This run uses the ASAP7 PDK with modified .lib files. The gates' delay, capacitance and power values were changed, so the results differ from those of the original ASAP7. The other PDK files (.lef, .gds, wire RC) are unchanged.

$ cat src/rtl/retire_trace_monitor.sv
// Commit-side observer: captures up to two retired addresses per cycle into an
// ordered trace FIFO, drains one per cycle, and runs the end-of-run FSM.
module retire_trace_monitor #(
   parameter int ADDR_WIDTH = 32,
   parameter int CNT_WIDTH  = 32,
   parameter int DEPTH      = 16,
   parameter int MAX_CYCLES = 6000
) (
   input  logic                  clk,
   input  logic                  rst,
   input  logic                  retire_valid_0,
   input  logic [ADDR_WIDTH-1:0] retire_addr_0,
   input  logic                  retire_valid_1,
   input  logic [ADDR_WIDTH-1:0] retire_addr_1,
   input  logic                  done,
   input  logic                  trace_ready,
   output logic                  trace_valid,
   output logic [ADDR_WIDTH-1:0] trace_addr,
   output logic [CNT_WIDTH-1:0]  trace_seq,
   output logic [CNT_WIDTH-1:0]  n_cycles,
   output logic [CNT_WIDTH-1:0]  n_retired,
   output logic                  overflow,
   output logic                  finished,
   output logic                  timeout
);

   localparam int PTR_W = $clog2(DEPTH);
   localparam int CNT_W = PTR_W + 1;

   typedef enum logic [1:0] {
      ST_RUN,
      ST_DRAIN,
      ST_FINISHED,
      ST_TIMEOUT
   } state_e;

   state_e                state_q, state_d;
   logic [PTR_W-1:0]      wr_ptr_q, wr_ptr_d;
   logic [PTR_W-1:0]      rd_ptr_q, rd_ptr_d;
   logic [CNT_W-1:0]      count_q, count_d;
   logic [CNT_WIDTH-1:0]  n_cycles_q, n_cycles_d;
   logic [CNT_WIDTH-1:0]  n_retired_q, n_retired_d;
   logic                  overflow_q, overflow_d;

   logic [ADDR_WIDTH-1:0] mem_addr [DEPTH];
   logic [CNT_WIDTH-1:0]  mem_seq  [DEPTH];

   logic                  capture;
   logic                  v0, v1;
   logic [1:0]            n_valid, n_push;
   logic [CNT_W-1:0]      free;
   logic                  push0, push1, pop;
   logic [ADDR_WIDTH-1:0] first_addr;
   logic [PTR_W-1:0]      wr_ptr_nxt;

   // NOTE: every always_comb output gets a default first so no path infers a latch.
   always_comb begin
      state_d     = state_q;
      capture     = (state_q == ST_RUN);
      v0          = capture & retire_valid_0;
      v1          = capture & retire_valid_1;
      n_valid     = {1'b0, v0} + {1'b0, v1};
      // Space is judged against the start-of-cycle count; a same-cycle pop frees nothing.
      free        = CNT_W'(DEPTH) - count_q;
      push0       = (v0 | v1) && (free != '0);
      push1       = (v0 & v1) && (free >= CNT_W'(2));
      n_push      = {1'b0, push0} + {1'b0, push1};
      first_addr  = v0 ? retire_addr_0 : retire_addr_1;
      wr_ptr_nxt  = wr_ptr_q + PTR_W'(1);
      pop         = (count_q != '0) && trace_ready;
      count_d     = count_q + CNT_W'(n_push) - CNT_W'(pop);
      wr_ptr_d    = wr_ptr_q + PTR_W'(n_push);
      rd_ptr_d    = rd_ptr_q + PTR_W'(pop);
      overflow_d  = overflow_q | (n_valid != n_push);
      n_retired_d = n_retired_q + CNT_WIDTH'(n_valid);
      n_cycles_d  = capture ? n_cycles_q + CNT_WIDTH'(1) : n_cycles_q;

      unique case (state_q)
         ST_RUN: begin
            if (done)
               state_d = ST_DRAIN;
            else if (n_cycles_q == CNT_WIDTH'(MAX_CYCLES - 1))
               state_d = ST_TIMEOUT;
         end
         ST_DRAIN: begin
            if (count_d == '0)
               state_d = ST_FINISHED;
         end
         default: state_d = state_q;
      endcase
   end

   // NOTE: sequential state uses non-blocking assignments only.
   always_ff @(posedge clk or posedge rst) begin
      if (rst) begin
         state_q     <= ST_RUN;
         wr_ptr_q    <= '0;
         rd_ptr_q    <= '0;
         count_q     <= '0;
         n_cycles_q  <= '0;
         n_retired_q <= '0;
         overflow_q  <= 1'b0;
      end else begin
         state_q     <= state_d;
         wr_ptr_q    <= wr_ptr_d;
         rd_ptr_q    <= rd_ptr_d;
         count_q     <= count_d;
         n_cycles_q  <= n_cycles_d;
         n_retired_q <= n_retired_d;
         overflow_q  <= overflow_d;
      end
   end

   // NOTE: storage is not reset; empty slots are never visible because the head is gated by trace_valid.
   always_ff @(posedge clk) begin
      if (push0) begin
         mem_addr[wr_ptr_q] <= first_addr;
         mem_seq[wr_ptr_q]  <= n_retired_q;
      end
      if (push1) begin
         mem_addr[wr_ptr_nxt] <= retire_addr_1;
         mem_seq[wr_ptr_nxt]  <= n_retired_q + CNT_WIDTH'(1);
      end
   end

   assign trace_valid = (count_q != '0);
   assign trace_addr  = trace_valid ? mem_addr[rd_ptr_q] : '0;
   assign trace_seq   = trace_valid ? mem_seq[rd_ptr_q]  : '0;
   assign n_cycles    = n_cycles_q;
   assign n_retired   = n_retired_q;
   assign overflow    = overflow_q;
   assign finished    = (state_q == ST_FINISHED);
   assign timeout     = (state_q == ST_TIMEOUT);

endmodule

$ cat config.mk
export PLATFORM = asap7
export DESIGN_NAME = retire_trace_monitor
export DESIGN_NICKNAME = d
export VERILOG_FILES = /design/src/rtl/retire_trace_monitor.sv
export SDC_FILE = /design/constraint.sdc
export NUM_CORES = 2
export LEC_CHECK = 0
export BC_NLDM_LIB_FILES = /design/modified/asap7sc7p5t_AO_RVT_FF_nldm_211120.lib /design/modified/asap7sc7p5t_INVBUF_RVT_FF_nldm_220122.lib /design/modified/asap7sc7p5t_OA_RVT_FF_nldm_211120.lib /design/modified/asap7sc7p5t_SIMPLE_RVT_FF_nldm_211120.lib /design/modified/asap7sc7p5t_SEQ_RVT_FF_nldm_220123.lib
export BUFFER_PORTS_ARGS = -buffer_cell BUFx4_ASAP7_75t_R
export CAP_MARGIN = 25
export CORE_MARGIN = 1.2
export CORE_UTILIZATION = 40
export CORNER = BC
export CTS_CLUSTER_DIAMETER = 25
export CTS_CLUSTER_SIZE = 25
export DETAILED_ROUTE_END_ITERATION = 10
export PLACE_DENSITY = 0.67
export SETUP_SLACK_MARGIN = 15.0
export SLEW_MARGIN = 40
export SYNTH_ARGS = -nofsm -noshare
export SYNTH_HDL_FRONTEND = slang
export SYNTH_SLANG_ARGS = --single-unit
export TNS_END_PERCENT = 20
$ cat constraint.sdc
# times in ps, capacitances in fF
create_clock -name clk -period 570 [get_ports clk]
set_clock_uncertainty 5 [all_clocks]
set_input_delay 114 -clock clk [delete_from_list [all_inputs] [get_ports clk]]
set_output_delay 114 -clock clk [all_outputs]
set_load 10 [all_outputs]
$ cat asap7_excerpts/config.mk
# From asap7/config.mk (excerpt)
# A value set with ?= is a default, which the design's own settings replace.
export DONT_USE_CELLS          = *x1p*_ASAP7* *xp*_ASAP7*
export DONT_USE_CELLS          += SDF* ICG*
export IO_PLACER_H             ?= M4
export IO_PLACER_V             ?= M5
export MIN_ROUTING_LAYER       ?= M2
export MIN_CLK_ROUTING_LAYER   ?= M4
export MAX_ROUTING_LAYER       ?= M7
$ cat asap7_excerpts/tech.lef
# From asap7/lef/asap7_tech_1x_201209.lef (excerpt)
LAYER M1
  TYPE ROUTING ;
  DIRECTION VERTICAL ;
  PITCH 0.036 ;
  WIDTH 0.018 ;
END M1
LAYER M2
  TYPE ROUTING ;
  DIRECTION HORIZONTAL ;
  WIDTH 0.018 ;
  PITCH 0.045 0.036 ;
END M2
LAYER M3
  TYPE ROUTING ;
  DIRECTION VERTICAL ;
  PITCH 0.036 ;
  WIDTH 0.018 ;
END M3
LAYER M4
  TYPE ROUTING ;
  DIRECTION HORIZONTAL ;
  PITCH 0.048 ;
  WIDTH 0.024 ;
END M4
LAYER M5
  TYPE ROUTING ;
  DIRECTION VERTICAL ;
  PITCH 0.048 ;
  WIDTH 0.024 ;
END M5
LAYER M6
  TYPE ROUTING ;
  DIRECTION HORIZONTAL ;
  PITCH 0.064 ;
  WIDTH 0.032 ;
END M6
LAYER M7
  TYPE ROUTING ;
  DIRECTION VERTICAL ;
  PITCH 0.064 ;
  WIDTH 0.032 ;
  TYPE ROUTING ;
  DIRECTION VERTICAL ;
END M7
# From asap7/lef/asap7sc7p5t_28_R_1x_220121a.lef (excerpt)
SITE asap7sc7p5t
  CLASS CORE ;
  SIZE 0.054 BY 0.270 ;
END asap7sc7p5t
$ cat asap7_excerpts/setRC.tcl
# From asap7/setRC.tcl (excerpt)
# Resistance in kohm and capacitance in fF, per um of wire. Final timing uses extracted values instead.
set_layer_rc -layer M2 -resistance 4.62311E-02 -capacitance 1.84542E-01
set_layer_rc -layer M3 -resistance 3.63251E-02 -capacitance 1.53955E-01
set_layer_rc -layer M4 -resistance 2.03083E-02 -capacitance 1.89434E-01
set_layer_rc -layer M5 -resistance 1.93005E-02 -capacitance 1.71593E-01
set_layer_rc -layer M6 -resistance 1.18619E-02 -capacitance 1.76146E-01
set_layer_rc -layer M7 -resistance 1.25311E-02 -capacitance 1.47030E-01
set_wire_rc -signal -resistance 3.23151E-02 -capacitance 1.73323E-01
set_wire_rc -clock -resistance 5.13971E-02 -capacitance 1.44549E-01
$ cat asap7_excerpts/modified/cells.lib
/* modified .lib: these are not the original PDK's values */
/* Excerpt of the modified library that the flow read. It holds, for a selection of cell families,
   the type with the most instances after synthesis. Some cells of the worst setup path after layout
   are included. Delay tables are given for some arcs of that path, cut to the rows and columns near
   its slews and loads. The other tables are samples, cut to their first index points. All files
   have the units and conditions of the first. Other cells, attributes and tables are omitted. */
/* /design/modified/asap7sc7p5t_AO_RVT_FF_nldm_211120.lib (modified) */
library (asap7sc7p5t_AO_RVT_FF_nldm_211120) {
  delay_model : table_lookup;
  capacitive_load_unit (1,ff);
  leakage_power_unit : "1pW";
  time_unit : "1ps";
  voltage_unit : "1V";
  nom_voltage : 0.77;
  lu_table_template (delay_template_7x7_x1) {
    variable_1 : input_net_transition;
    variable_2 : total_output_net_capacitance;
  }
  power_lut_template (power_template_7x7_x1) {
    variable_1 : input_transition_time;
    variable_2 : total_output_net_capacitance;
  }
  cell (AO21x1_ASAP7_75t_R) {
    area : 0.08748;
    leakage_power () {
      value : 35.2665;
    }
    pin (Y) {
      direction : output;
      function : "(A1 * A2) + (B)";
      timing () {
        related_pin : "A1";
        timing_sense : positive_unate;
        timing_type : combinational;
        cell_rise (delay_template_7x7_x1) {
          index_1 ("5, 10");
          index_2 ("0.72, 1.44, 2.88");
          values ( \
            "10.5827, 12.535, 16.0319", \
            "11.3363, 13.2917, 16.7839" \
          );
        }
      }
      internal_power () {
        related_pin : "B";
        when : "(!A1 * !A2)";
        rise_power (power_template_7x7_x1) {
          index_1 ("5, 10, 20");
          index_2 ("0.72, 1.44");
          values ( \
            "0.158195, 0.165637", \
            "0.150599, 0.156723", \
            "0.146152, 0.151703" \
          );
        }
      }
    }
    pin (A1) {
      direction : input;
      capacitance : 0.81221;
      rise_capacitance : 0.81221;
      fall_capacitance : 0.801192;
    }
    pin (A2) {
      direction : input;
      capacitance : 0.830767;
      rise_capacitance : 0.830767;
      fall_capacitance : 0.830541;
    }
    pin (B) {
      direction : input;
      capacitance : 0.831147;
      rise_capacitance : 0.821132;
      fall_capacitance : 0.831147;
    }
  }
}
/* /design/modified/asap7sc7p5t_INVBUF_RVT_FF_nldm_220122.lib (modified) */
library (asap7sc7p5t_INVBUF_RVT_FF_nldm_211120) {
  lu_table_template (delay_template_7x7_x1) {
    variable_1 : input_net_transition;
    variable_2 : total_output_net_capacitance;
  }
  cell (BUFx2_ASAP7_75t_R) {
    area : 0.0729;
    leakage_power () {
      value : 48.708;
    }
    pin (Y) {
      direction : output;
      function : "A";
    }
    pin (A) {
      direction : input;
      capacitance : 0.68668;
      rise_capacitance : 0.68668;
      fall_capacitance : 0.68628;
    }
  }
  cell (BUFx3_ASAP7_75t_R) {
    area : 0.08748;
    pin (Y) {
      direction : output;
      function : "A";
      timing () {
        related_pin : "A";
        timing_sense : positive_unate;
        timing_type : combinational;
        cell_fall (delay_template_7x7_x1) {
          index_1 ("40, 80, 160");
          index_2 ("5.76, 11.52");
          values ( \
            "23.1655, 27.5328", \
            "29.1876, 33.6573", \
            "37.5106, 42.2257" \
          );
        }
      }
    }
    pin (A) {
      direction : input;
      capacitance : 0.82528;
      rise_capacitance : 0.825106;
      fall_capacitance : 0.82528;
    }
  }
  cell (INVx1_ASAP7_75t_R) {
    area : 0.04374;
    leakage_power () {
      value : 15.0035;
    }
    pin (Y) {
      direction : output;
      function : "!A";
    }
    pin (A) {
      direction : input;
      capacitance : 0.854645;
      rise_capacitance : 0.854598;
      fall_capacitance : 0.854645;
    }
  }
  cell (INVx4_ASAP7_75t_R) {
    area : 0.08748;
    pin (Y) {
      direction : output;
      function : "!A";
      timing () {
        related_pin : "A";
        timing_sense : negative_unate;
        timing_type : combinational;
        cell_fall (delay_template_7x7_x1) {
          index_1 ("40, 80");
          index_2 ("23.04, 46.08, 92.16, 184.32");
          values ( \
            "28.3022, 42.6982, 70.7562, 126.673", \
            "36.8748, 55.1819, 83.9791, 139.56" \
          );
        }
      }
    }
    pin (A) {
      direction : input;
      capacitance : 3.24162;
      rise_capacitance : 3.24162;
      fall_capacitance : 3.23701;
    }
  }
}
/* /design/modified/asap7sc7p5t_OA_RVT_FF_nldm_211120.lib (modified) */
library (asap7sc7p5t_OA_RVT_FF_nldm_211120) {
  lu_table_template (delay_template_7x7_x1) {
    variable_1 : input_net_transition;
    variable_2 : total_output_net_capacitance;
  }
  power_lut_template (power_template_7x7_x1) {
    variable_1 : input_transition_time;
    variable_2 : total_output_net_capacitance;
  }
  cell (OA211x2_ASAP7_75t_R) {
    area : 0.11664;
    leakage_power () {
      value : 81.3038;
    }
    pin (Y) {
      direction : output;
      function : "(A1 * B * C) + (A2 * B * C)";
      internal_power () {
        related_pin : "C";
        when : "(!A1 * A2 * B)";
        rise_power (power_template_7x7_x1) {
          index_1 ("5, 10");
          index_2 ("1.44, 2.88, 5.76");
          values ( \
            "0.348294, 0.357399, 0.371413", \
            "0.345064, 0.353861, 0.367996" \
          );
        }
      }
    }
    pin (A1) {
      direction : input;
      capacitance : 0.627753;
      rise_capacitance : 0.622501;
      fall_capacitance : 0.627753;
    }
    pin (A2) {
      direction : input;
      capacitance : 0.661686;
      rise_capacitance : 0.661278;
      fall_capacitance : 0.661686;
    }
    pin (B) {
      direction : input;
      capacitance : 0.50694;
      rise_capacitance : 0.50694;
      fall_capacitance : 0.499138;
    }
    pin (C) {
      direction : input;
      capacitance : 0.518823;
      rise_capacitance : 0.518823;
      fall_capacitance : 0.509405;
    }
  }
  cell (OA21x2_ASAP7_75t_R) {
    area : 0.10206;
    pin (Y) {
      direction : output;
      function : "(A1 * B) + (A2 * B)";
      timing () {
        related_pin : "A2";
        timing_sense : positive_unate;
        timing_type : combinational;
        cell_fall (delay_template_7x7_x1) {
          index_1 ("5, 10, 20");
          index_2 ("1.44, 2.88, 5.76");
          values ( \
            "16.7219, 19.182, 23.2644", \
            "18.105, 20.5147, 24.5934", \
            "21.0749, 23.4963, 27.5657" \
          );
        }
      }
    }
    pin (A1) {
      direction : input;
      capacitance : 0.717294;
      rise_capacitance : 0.707739;
      fall_capacitance : 0.717294;
    }
    pin (A2) {
      direction : input;
      capacitance : 0.752248;
      rise_capacitance : 0.752248;
      fall_capacitance : 0.752168;
    }
    pin (B) {
      direction : input;
      capacitance : 0.738132;
      rise_capacitance : 0.738132;
      fall_capacitance : 0.729932;
    }
  }
}
/* /design/modified/asap7sc7p5t_SIMPLE_RVT_FF_nldm_211120.lib (modified) */
library (asap7sc7p5t_SIMPLE_RVT_FF_nldm_250407) {
  lu_table_template (delay_template_7x7) {
    variable_1 : input_net_transition;
    variable_2 : total_output_net_capacitance;
  }
  cell (AND2x2_ASAP7_75t_R) {
    area : 0.08748;
    cell_leakage_power : 45.6947;
    leakage_power () {
      value : 45.6947;
    }
    pin (Y) {
      direction : output;
      function : "(A * B)";
    }
    pin (A) {
      direction : input;
      capacitance : 0.639046;
      rise_capacitance : 0.639046;
      fall_capacitance : 0.626287;
    }
    pin (B) {
      direction : input;
      capacitance : 0.652022;
      rise_capacitance : 0.651037;
      fall_capacitance : 0.652022;
    }
  }
  cell (AND3x1_ASAP7_75t_R) {
    area : 0.08748;
    pin (Y) {
      direction : output;
      function : "(A * B * C)";
      timing () {
        related_pin : "C";
        timing_sense : positive_unate;
        timing_type : combinational;
        cell_fall (delay_template_7x7) {
          index_1 ("5, 10");
          index_2 ("0.72, 1.44");
          values ( \
            "10.3936, 12.1713", \
            "11.9235, 13.6989" \
          );
        }
      }
    }
    pin (A) {
      direction : input;
      capacitance : 0.738254;
      rise_capacitance : 0.737237;
      fall_capacitance : 0.738254;
    }
    pin (B) {
      direction : input;
      capacitance : 0.692065;
      rise_capacitance : 0.692065;
      fall_capacitance : 0.679442;
    }
    pin (C) {
      direction : input;
      capacitance : 0.729321;
      rise_capacitance : 0.729321;
      fall_capacitance : 0.71583;
    }
  }
  cell (FAx1_ASAP7_75t_R) {
    area : 0.20412;
    cell_leakage_power : 82.8951;
    leakage_power () {
      value : 82.8951;
    }
    pin (CON) {
      direction : output;
      function : "(!A * !B) + (!A * !CI) + (!B * !CI)";
      timing () {
        related_pin : "A";
        timing_sense : negative_unate;
        timing_type : combinational;
        cell_rise (delay_template_7x7) {
          index_1 ("5, 10, 20");
          index_2 ("0.72, 1.44, 2.88");
          values ( \
            "10.3941, 13.1912, 18.724", \
            "11.3963, 14.2028, 19.752", \
            "13.2296, 16.0359, 21.5991" \
          );
        }
      }
    }
    pin (SN) {
      direction : output;
      function : "(A * B * !CI) + (A * !B * CI) + (!A * B * CI) + (!A * !B * !CI)";
    }
    pin (A) {
      direction : input;
      capacitance : 2.51323;
      rise_capacitance : 2.51323;
      fall_capacitance : 2.51092;
    }
    pin (B) {
      direction : input;
      capacitance : 2.75764;
      rise_capacitance : 2.75361;
      fall_capacitance : 2.75764;
    }
    pin (CI) {
      direction : input;
      capacitance : 2.03109;
      rise_capacitance : 2.02832;
      fall_capacitance : 2.03109;
    }
  }
  cell (NAND2x1_ASAP7_75t_R) {
    area : 0.08748;
    cell_leakage_power : 56.9578;
    leakage_power () {
      value : 56.9578;
    }
    pin (Y) {
      direction : output;
      function : "(!A) + (!B)";
      timing () {
        related_pin : "A";
        timing_sense : negative_unate;
        timing_type : combinational;
        cell_rise (delay_template_7x7) {
          index_1 ("5, 10, 20");
          index_2 ("0.72, 1.44, 2.88");
          values ( \
            "5.27336, 6.6349, 9.28152", \
            "6.38791, 7.75758, 10.4222", \
            "8.36012, 9.98981, 12.7595" \
          );
        }
      }
    }
    pin (A) {
      direction : input;
      capacitance : 1.19767;
      rise_capacitance : 1.19767;
      fall_capacitance : 1.16029;
    }
    pin (B) {
      direction : input;
      capacitance : 1.19941;
      rise_capacitance : 1.19762;
      fall_capacitance : 1.19941;
    }
  }
  cell (NOR2x1_ASAP7_75t_R) {
    area : 0.08748;
    cell_leakage_power : 27.065;
    leakage_power () {
      value : 27.065;
    }
    pin (Y) {
      direction : output;
      function : "(!A * !B)";
      timing () {
        related_pin : "A";
        timing_sense : negative_unate;
        timing_type : combinational;
        cell_rise (delay_template_7x7) {
          index_1 ("5, 10, 20");
          index_2 ("0.72, 1.44");
          values ( \
            "7.75681, 9.91643", \
            "9.1501, 11.3786", \
            "10.9451, 13.6021" \
          );
        }
      }
    }
    pin (A) {
      direction : input;
      capacitance : 1.22017;
      rise_capacitance : 1.17908;
      fall_capacitance : 1.22017;
    }
    pin (B) {
      direction : input;
      capacitance : 1.23669;
      rise_capacitance : 1.23669;
      fall_capacitance : 1.2345;
    }
  }
  cell (OR3x1_ASAP7_75t_R) {
    area : 0.08748;
    cell_leakage_power : 42.956;
    leakage_power () {
      value : 42.956;
    }
    pin (Y) {
      direction : output;
      function : "(A) + (B) + (C)";
      timing () {
        related_pin : "C";
        timing_sense : positive_unate;
        timing_type : combinational;
        cell_fall (delay_template_7x7) {
          index_1 ("5, 10, 20, 40");
          index_2 ("0.72, 1.44");
          values ( \
            "16.3909, 18.5216", \
            "17.125, 19.2548", \
            "18.5382, 20.6583", \
            "20.6556, 22.8457" \
          );
        }
      }
    }
    pin (A) {
      direction : input;
      capacitance : 0.915173;
      rise_capacitance : 0.915173;
      fall_capacitance : 0.913454;
    }
    pin (B) {
      direction : input;
      capacitance : 0.858462;
      rise_capacitance : 0.842044;
      fall_capacitance : 0.858462;
    }
    pin (C) {
      direction : input;
      capacitance : 0.904775;
      rise_capacitance : 0.886428;
      fall_capacitance : 0.904775;
    }
  }
  cell (TIEHIx1_ASAP7_75t_R) {
    area : 0.04374;
    cell_leakage_power : 0.311345;
    leakage_power () {
      value : 0.311345;
    }
    pin (H) {
      direction : output;
      function : "1";
    }
  }
  cell (XNOR2x2_ASAP7_75t_R) {
    area : 0.16038;
    cell_leakage_power : 115.774;
    leakage_power () {
      value : 115.774;
    }
    pin (Y) {
      direction : output;
      function : "(A * B) + (!A * !B)";
      timing () {
        related_pin : "A";
        timing_sense : non_unate;
        timing_type : combinational;
        cell_rise (delay_template_7x7) {
          index_1 ("5, 10, 20");
          index_2 ("1.44, 2.88, 5.76");
          values ( \
            "14.9294, 16.5619, 19.4929", \
            "15.7613, 17.3977, 20.3257", \
            "17.2173, 18.8516, 21.7872" \
          );
        }
      }
    }
    pin (A) {
      direction : input;
      capacitance : 1.40691;
      rise_capacitance : 1.39858;
      fall_capacitance : 1.40691;
    }
    pin (B) {
      direction : input;
      capacitance : 1.31864;
      rise_capacitance : 1.31864;
      fall_capacitance : 1.19368;
    }
  }
}
/* /design/modified/asap7sc7p5t_SEQ_RVT_FF_nldm_220123.lib (modified) */
library (asap7sc7p5t_SEQ_RVT_FF_nldm_220123) {
  lu_table_template (delay_template_7x7) {
    variable_1 : input_net_transition;
    variable_2 : total_output_net_capacitance;
  }
  power_lut_template (passive_power_template_7x1) {
    variable_1 : input_transition_time;
  }
  cell (DFFASRHQNx1_ASAP7_75t_R) {
    area : 0.37908;
    pin (QN) {
      direction : output;
      function : "IQN";
      timing () {
        related_pin : "CLK";
        timing_sense : non_unate;
        timing_type : rising_edge;
        cell_rise (delay_template_7x7) {
          index_1 ("10, 20, 40");
          index_2 ("2.88, 5.76, 11.52");
          values ( \
            "50.2251, 60.3849, 77.7099", \
            "53.0682, 63.2311, 80.5496", \
            "57.1929, 67.3551, 84.6665" \
          );
        }
      }
    }
    pin (CLK) {
      direction : input;
      capacitance : 0.734602;
      rise_capacitance : 0.734602;
      fall_capacitance : 0.734319;
    }
    pin (D) {
      direction : input;
      capacitance : 0.910206;
      rise_capacitance : 0.910206;
      fall_capacitance : 0.905946;
    }
    pin (RESETN) {
      direction : input;
      capacitance : 1.17225;
      rise_capacitance : 1.17225;
      fall_capacitance : 1.16844;
    }
    pin (SETN) {
      direction : input;
      capacitance : 1.70011;
      rise_capacitance : 1.69668;
      fall_capacitance : 1.70011;
    }
    ff (IQN,IQNN) {
      clear : "!SETN";
      clocked_on : "CLK";
      next_state : "!D";
      preset : "!RESETN";
    }
  }
  cell (DFFHQNx1_ASAP7_75t_R) {
    area : 0.2916;
    leakage_power () {
      value : 85.8979;
    }
    pin (QN) {
      direction : output;
      function : "IQN";
    }
    pin (CLK) {
      direction : input;
      capacitance : 0.762135;
      rise_capacitance : 0.755476;
      fall_capacitance : 0.762135;
      internal_power () {
        when : "(!D * !QN)";
        fall_power (passive_power_template_7x1) {
          index_1 ("5, 10, 20");
          values ( \
            "1.29929, 1.2888, 1.27947" \
          );
        }
      }
    }
    pin (D) {
      direction : input;
      capacitance : 0.907171;
      rise_capacitance : 0.907171;
      fall_capacitance : 0.904114;
    }
    ff (IQN,IQNN) {
      clocked_on : "CLK";
      next_state : "!D";
    }
  }
}
(results with the modified .lib)
* The excerpt's cells in the synthesized netlist
Instances and area:
- DFFHQNx1 | number 1024, total area 298.598 um^2
- OA211x2 | number 871, total area 101.593 um^2
- AO21x1 | number 767, total area 67.097 um^2
- NAND2x1 | number 729, total area 63.773 um^2
- BUFx2 | number 715, total area 52.124 um^2
- INVx1 | number 658, total area 28.781 um^2
- NOR2x1 | number 306, total area 26.769 um^2
- OR3x1 | number 291, total area 25.457 um^2
- AND2x2 | number 173, total area 15.134 um^2
- OA21x2 | number 162, total area 16.534 um^2
- AND3x1 | number 110, total area 9.623 um^2
- XNOR2x2 | number 83, total area 13.312 um^2
- DFFASRHQNx1 | number 80, total area 30.326 um^2
- BUFx3 | number 70, total area 6.124 um^2
- FAx1 | number 2, total area 0.408 um^2
- TIEHIx1 | number 1, total area 0.044 um^2
- other types (29) | number 1051, total area 131.599 um^2
- all cells | number 7093, total area 887.295 um^2

* Slew, load and delay along the final worst setup path
Loads are pin plus wire capacitance. Wire resistance can move a delay away from a plain table lookup.
Launch: path type flip-flop to output port, launch clock arrival 73.0 ps
Arc by arc:
- DFFASRHQNx1 | pins CLK -> QN, edge in and out rise -> rise, wire delay to the input 0.0 ps, input slew 16.2 ps, load 9.62 fF, arc delay 73.5 ps
- INVx4 | pins A -> Y, edge in and out rise -> fall, wire delay to the input 0.6 ps, input slew 71.8 ps, load 75.83 fF, arc delay 60.2 ps
- BUFx6f | pins A -> Y, edge in and out fall -> fall, wire delay to the input 27.9 ps, input slew 148.5 ps, load 25.67 fF, arc delay 36.1 ps
- BUFx3 | pins A -> Y, edge in and out fall -> fall, wire delay to the input 11.1 ps, input slew 44.1 ps, load 10.45 fF, arc delay 26.0 ps
- OA211x2 | pins C -> Y, edge in and out fall -> fall, wire delay to the input 3.2 ps, input slew 23.0 ps, load 0.97 fF, arc delay 31.7 ps
- OR3x1 | pins C -> Y, edge in and out fall -> fall, wire delay to the input 0.1 ps, input slew 10.0 ps, load 0.75 fF, arc delay 17.2 ps
- AND3x1 | pins C -> Y, edge in and out fall -> fall, wire delay to the input 0.0 ps, input slew 9.7 ps, load 0.78 fF, arc delay 12.0 ps
- OA21x2 | pins A2 -> Y, edge in and out fall -> fall, wire delay to the input 0.0 ps, input slew 7.1 ps, load 1.67 fF, arc delay 17.6 ps
- BUFx4 | pins A -> Y, edge in and out fall -> fall, wire delay to the input 0.3 ps, input slew 9.1 ps, load 10.19 fF, arc delay 22.6 ps
At the end point: arrival time 414.1 ps, required time 451.0 ps, setup slack 36.9 ps

(results with the modified .lib)
==> impl_metrics.json <==
{
  "run_status": "completed",
  "ys_seq_area_frac": 0.371,
  "ir_drop_mv": 7.31,
  "dp.final_hpwl_um": 16300,
  "crit_slowest_cell": "DFFASRHQNx1",
  "cts_root_buf": "BUFx16f",
  "synth_top_area_frac": 0.337,
  "hold_class": "flip-flop to flip-flop",
  "synthTopCellsByCount": "DFFHQNx1, OA211x2, AO21x1",
  "cp_cell_sequence": "INVx4 -> BUFx6f -> BUFx3 -> OA211x2 -> OR3x1 -> AND3x1 -> OA21x2 -> BUFx4",
  "postCtsHoldBufs": 0,
  "path_clk_slew_ps": 18,
  "track_usage": 0.133,
  "dpl_worst_slack_ps": 128,
  "drcViolationCount": 0,
  "worst_slack_ps": 36.9,
  "critPathKind": "flip-flop to output port",
  "p_leak_nw": 368,
  "cts_made_buffers": 50,
  "clk_latency_ps": 76,
  "dieHeight_um": 49.5,
  "grt_start_max_net_pins": 111,
  "clock_sinks": 1104,
  "grt_pass1_wl_um": 39800,
  "htree_levels": 2,
  "finalSetupViolCount": 0,
  "layout.nets": 6881,
  "worst-path-max-fanout": 66,
  "fp.dieW_um": 49.5,
  "antenna_left": 0,
  "power.density_nw_per_um2": 21800,
  "io_buffers": 201,
  "max_freq_mhz": 1880,
  "yosysMostFrequentCell": "DFFHQNx1",
  "slew_violations": 0,
  "place_congestion": 0.595,
  "vias_per_cell": 10.0,
  "pin_count": 202,
  "dr_total_vias": 72700,
  "min_period_ps": 533,
  "drt_iter0_markers": 2355,
  "cts_buffer_depth": 3,
  "maxCapViolations": 0,
  "firstDrtPassIters": 6,
  "tns_ps": 0,
  "rsz0062_at_grt": "no",
  "grt_pass1_vias": 60500,
  "core_um2": 2200,
  "cp_top_family": "buffers and inverters",
  "syn_area_per_cell_um2": 0.125,
  "synth_area_leaders": "DFFHQNx1, OA211x2, AO21x1",
  "routed_wl_um": 28600,
  "drive_gt1_frac": 0.297,
  "fin_crit_sh": 0.935,
  "critPathMaxStageDelay_ps": 73,
  "syn_inst": 7093,
  "ys_ff_latch": 1104,
  "yosys_warnings": 1,
  "async_reset_ff_frac": 0.0725,
  "core.rowCount": 173,
  "max_slew.worst_pin.slew_ps": 219,
  "diodes": 0,
  "cts_tree": "built",
  "critPathLaunchType": "flip-flop",
  "hold_viol": 0,
  "synth_area_leader_cell": "DFFHQNx1",
  "cts_resized": 0,
  "synth_area_um2": 887,
  "maxSlewHeadroom": 0.316,
  "critPathBufInv": 4,
  "cts_setup_buffers": 0,
  "initial_utilization": 0.404,
  "grt_overflow": 0,
  "crit_required_ps": 451,
  "endpoint_kind": "output port",
  "synthFlopType": "DFFHQNx1",
  "yosysUniqueCellTypes": 45,
  "worstPathArrival_ps": 414,
  "wl_per_cell_um": 3.94,
  "die_area_um2": 2450,
  "syn2layout_area_growth_pct": 2.90
}
final cells by class:
class | count | area [µm²]
Fill cell | 10300 | 1280
Tap cell | 433 | 12.6
Clock inverter | 3 | 1.31
Multi-Input combinational cell | 4527 | 472
Clock buffer | 63 | 22.6
Sequential cell | 1104 | 329
Inverter | 659 | 29.0
Timing Repair Buffer | 387 | 43.3
Tie cell | 80 | 3.50
flip-flops by register name, indices dropped and copies added, names as in the netlist:
signal / cells
mem_addr: 512
n_retired: 32
n_cycles: 32
rd_ptr_q: 4
overflow: 1
wr_ptr_q: 4
count_q: 5
state_q: 2
mem_seq: 512
worst reg2reg max path: cells and delay by family (launching register included):
kind | cells | stage delay, ps
AO/OA/AOI/OAI | 2 | 69
flip-flops | 1 | 77
AND/OR/NAND/NOR | 3 | 196
buffers and inverters | 1 | 57
where the power goes:
group	switching, W	total [W]	internal [W]	leakage, nW
combinational	0.00402	0.00858	0.00456	265
clock	0.00135	0.00308	0.00173	13.3
sequential	0.000613	0.00824	0.00762	89.4
metal layers:
metal / GRT usage / wire, µm / share of wire
M2: 0.306 / 9240 / 0.32
M5: 0.0262 / 928 / 0.032
M4: 0.0437 / 4760 / 0.17
M6: 0.0000251 / 31 / 0.0011
M3: 0.271 / 13600 / 0.48
M7: 0.00126 / 30 / 0.0011
kinds of logic (layout without fill, tap and decap cells):
kind of cell | after synthesis | count (layout) | share of synthesized area
other | 1 | 80 | 0.0000493
flip-flops | 1104 | 1104 | 0.371
XOR/XNOR | 83 | 83 | 0.0150
adder cells (fa/ha/maj) | 3 | 3 | 0.000608
buffers and inverters | 1461 | 1112 | 0.101
AND/OR/NAND/NOR | 1898 | 1898 | 0.191
AO/OA/AOI/OAI | 2543 | 2543 | 0.322
worst paths after layout:
path | start | endpoint | slack [ps] | cells past startpoint
setup / recovery | rd_ptr_q[1] | trace_seq[19] | 37 | 8
hold / removal | mem_seq[7][13] | mem_seq[7][13] | 33 | 1
setup reg to reg | wr_ptr_q[1] | mem_seq[10][29] | 153 | 6
hold reg to reg | mem_seq[7][13] | mem_seq[7][13] | 33 | 1
max in group asynchronous | rst | n_retired[15] | 432 | 4
min in group asynchronous | rst | n_cycles[24] | 49 | 2
metrics by stage:
step,util,instances,hold WS (ps),instance area (µm²),power [W]
global route,0.416,7256,34.2,913,0.0202
floorplan,-,7172,31.6,891,0.0157
detailed placement,0.403,7175,32.7,885,0.0169
finish,0.416,7256,33.3,913,0.0199
CTS,0.414,7241,32.9,909,0.0197
global placement,0.402,7166,32.6,883,0.0168
layout by cell type (no fill, tap or decap), drive strengths merged, types with 173 or more instances in the layout:
cell type,netlist,final
AND2,173,173
DFFHQN,1024,1024
OR2,174,174
INV,659,659
NOR2,309,309
NAND2,731,731
BUF,802,450
OA211,871,871
AO21,777,777
AO221,266,266
OR3,291,291
AO32,173,173
(Power assumes the default switching activity.)
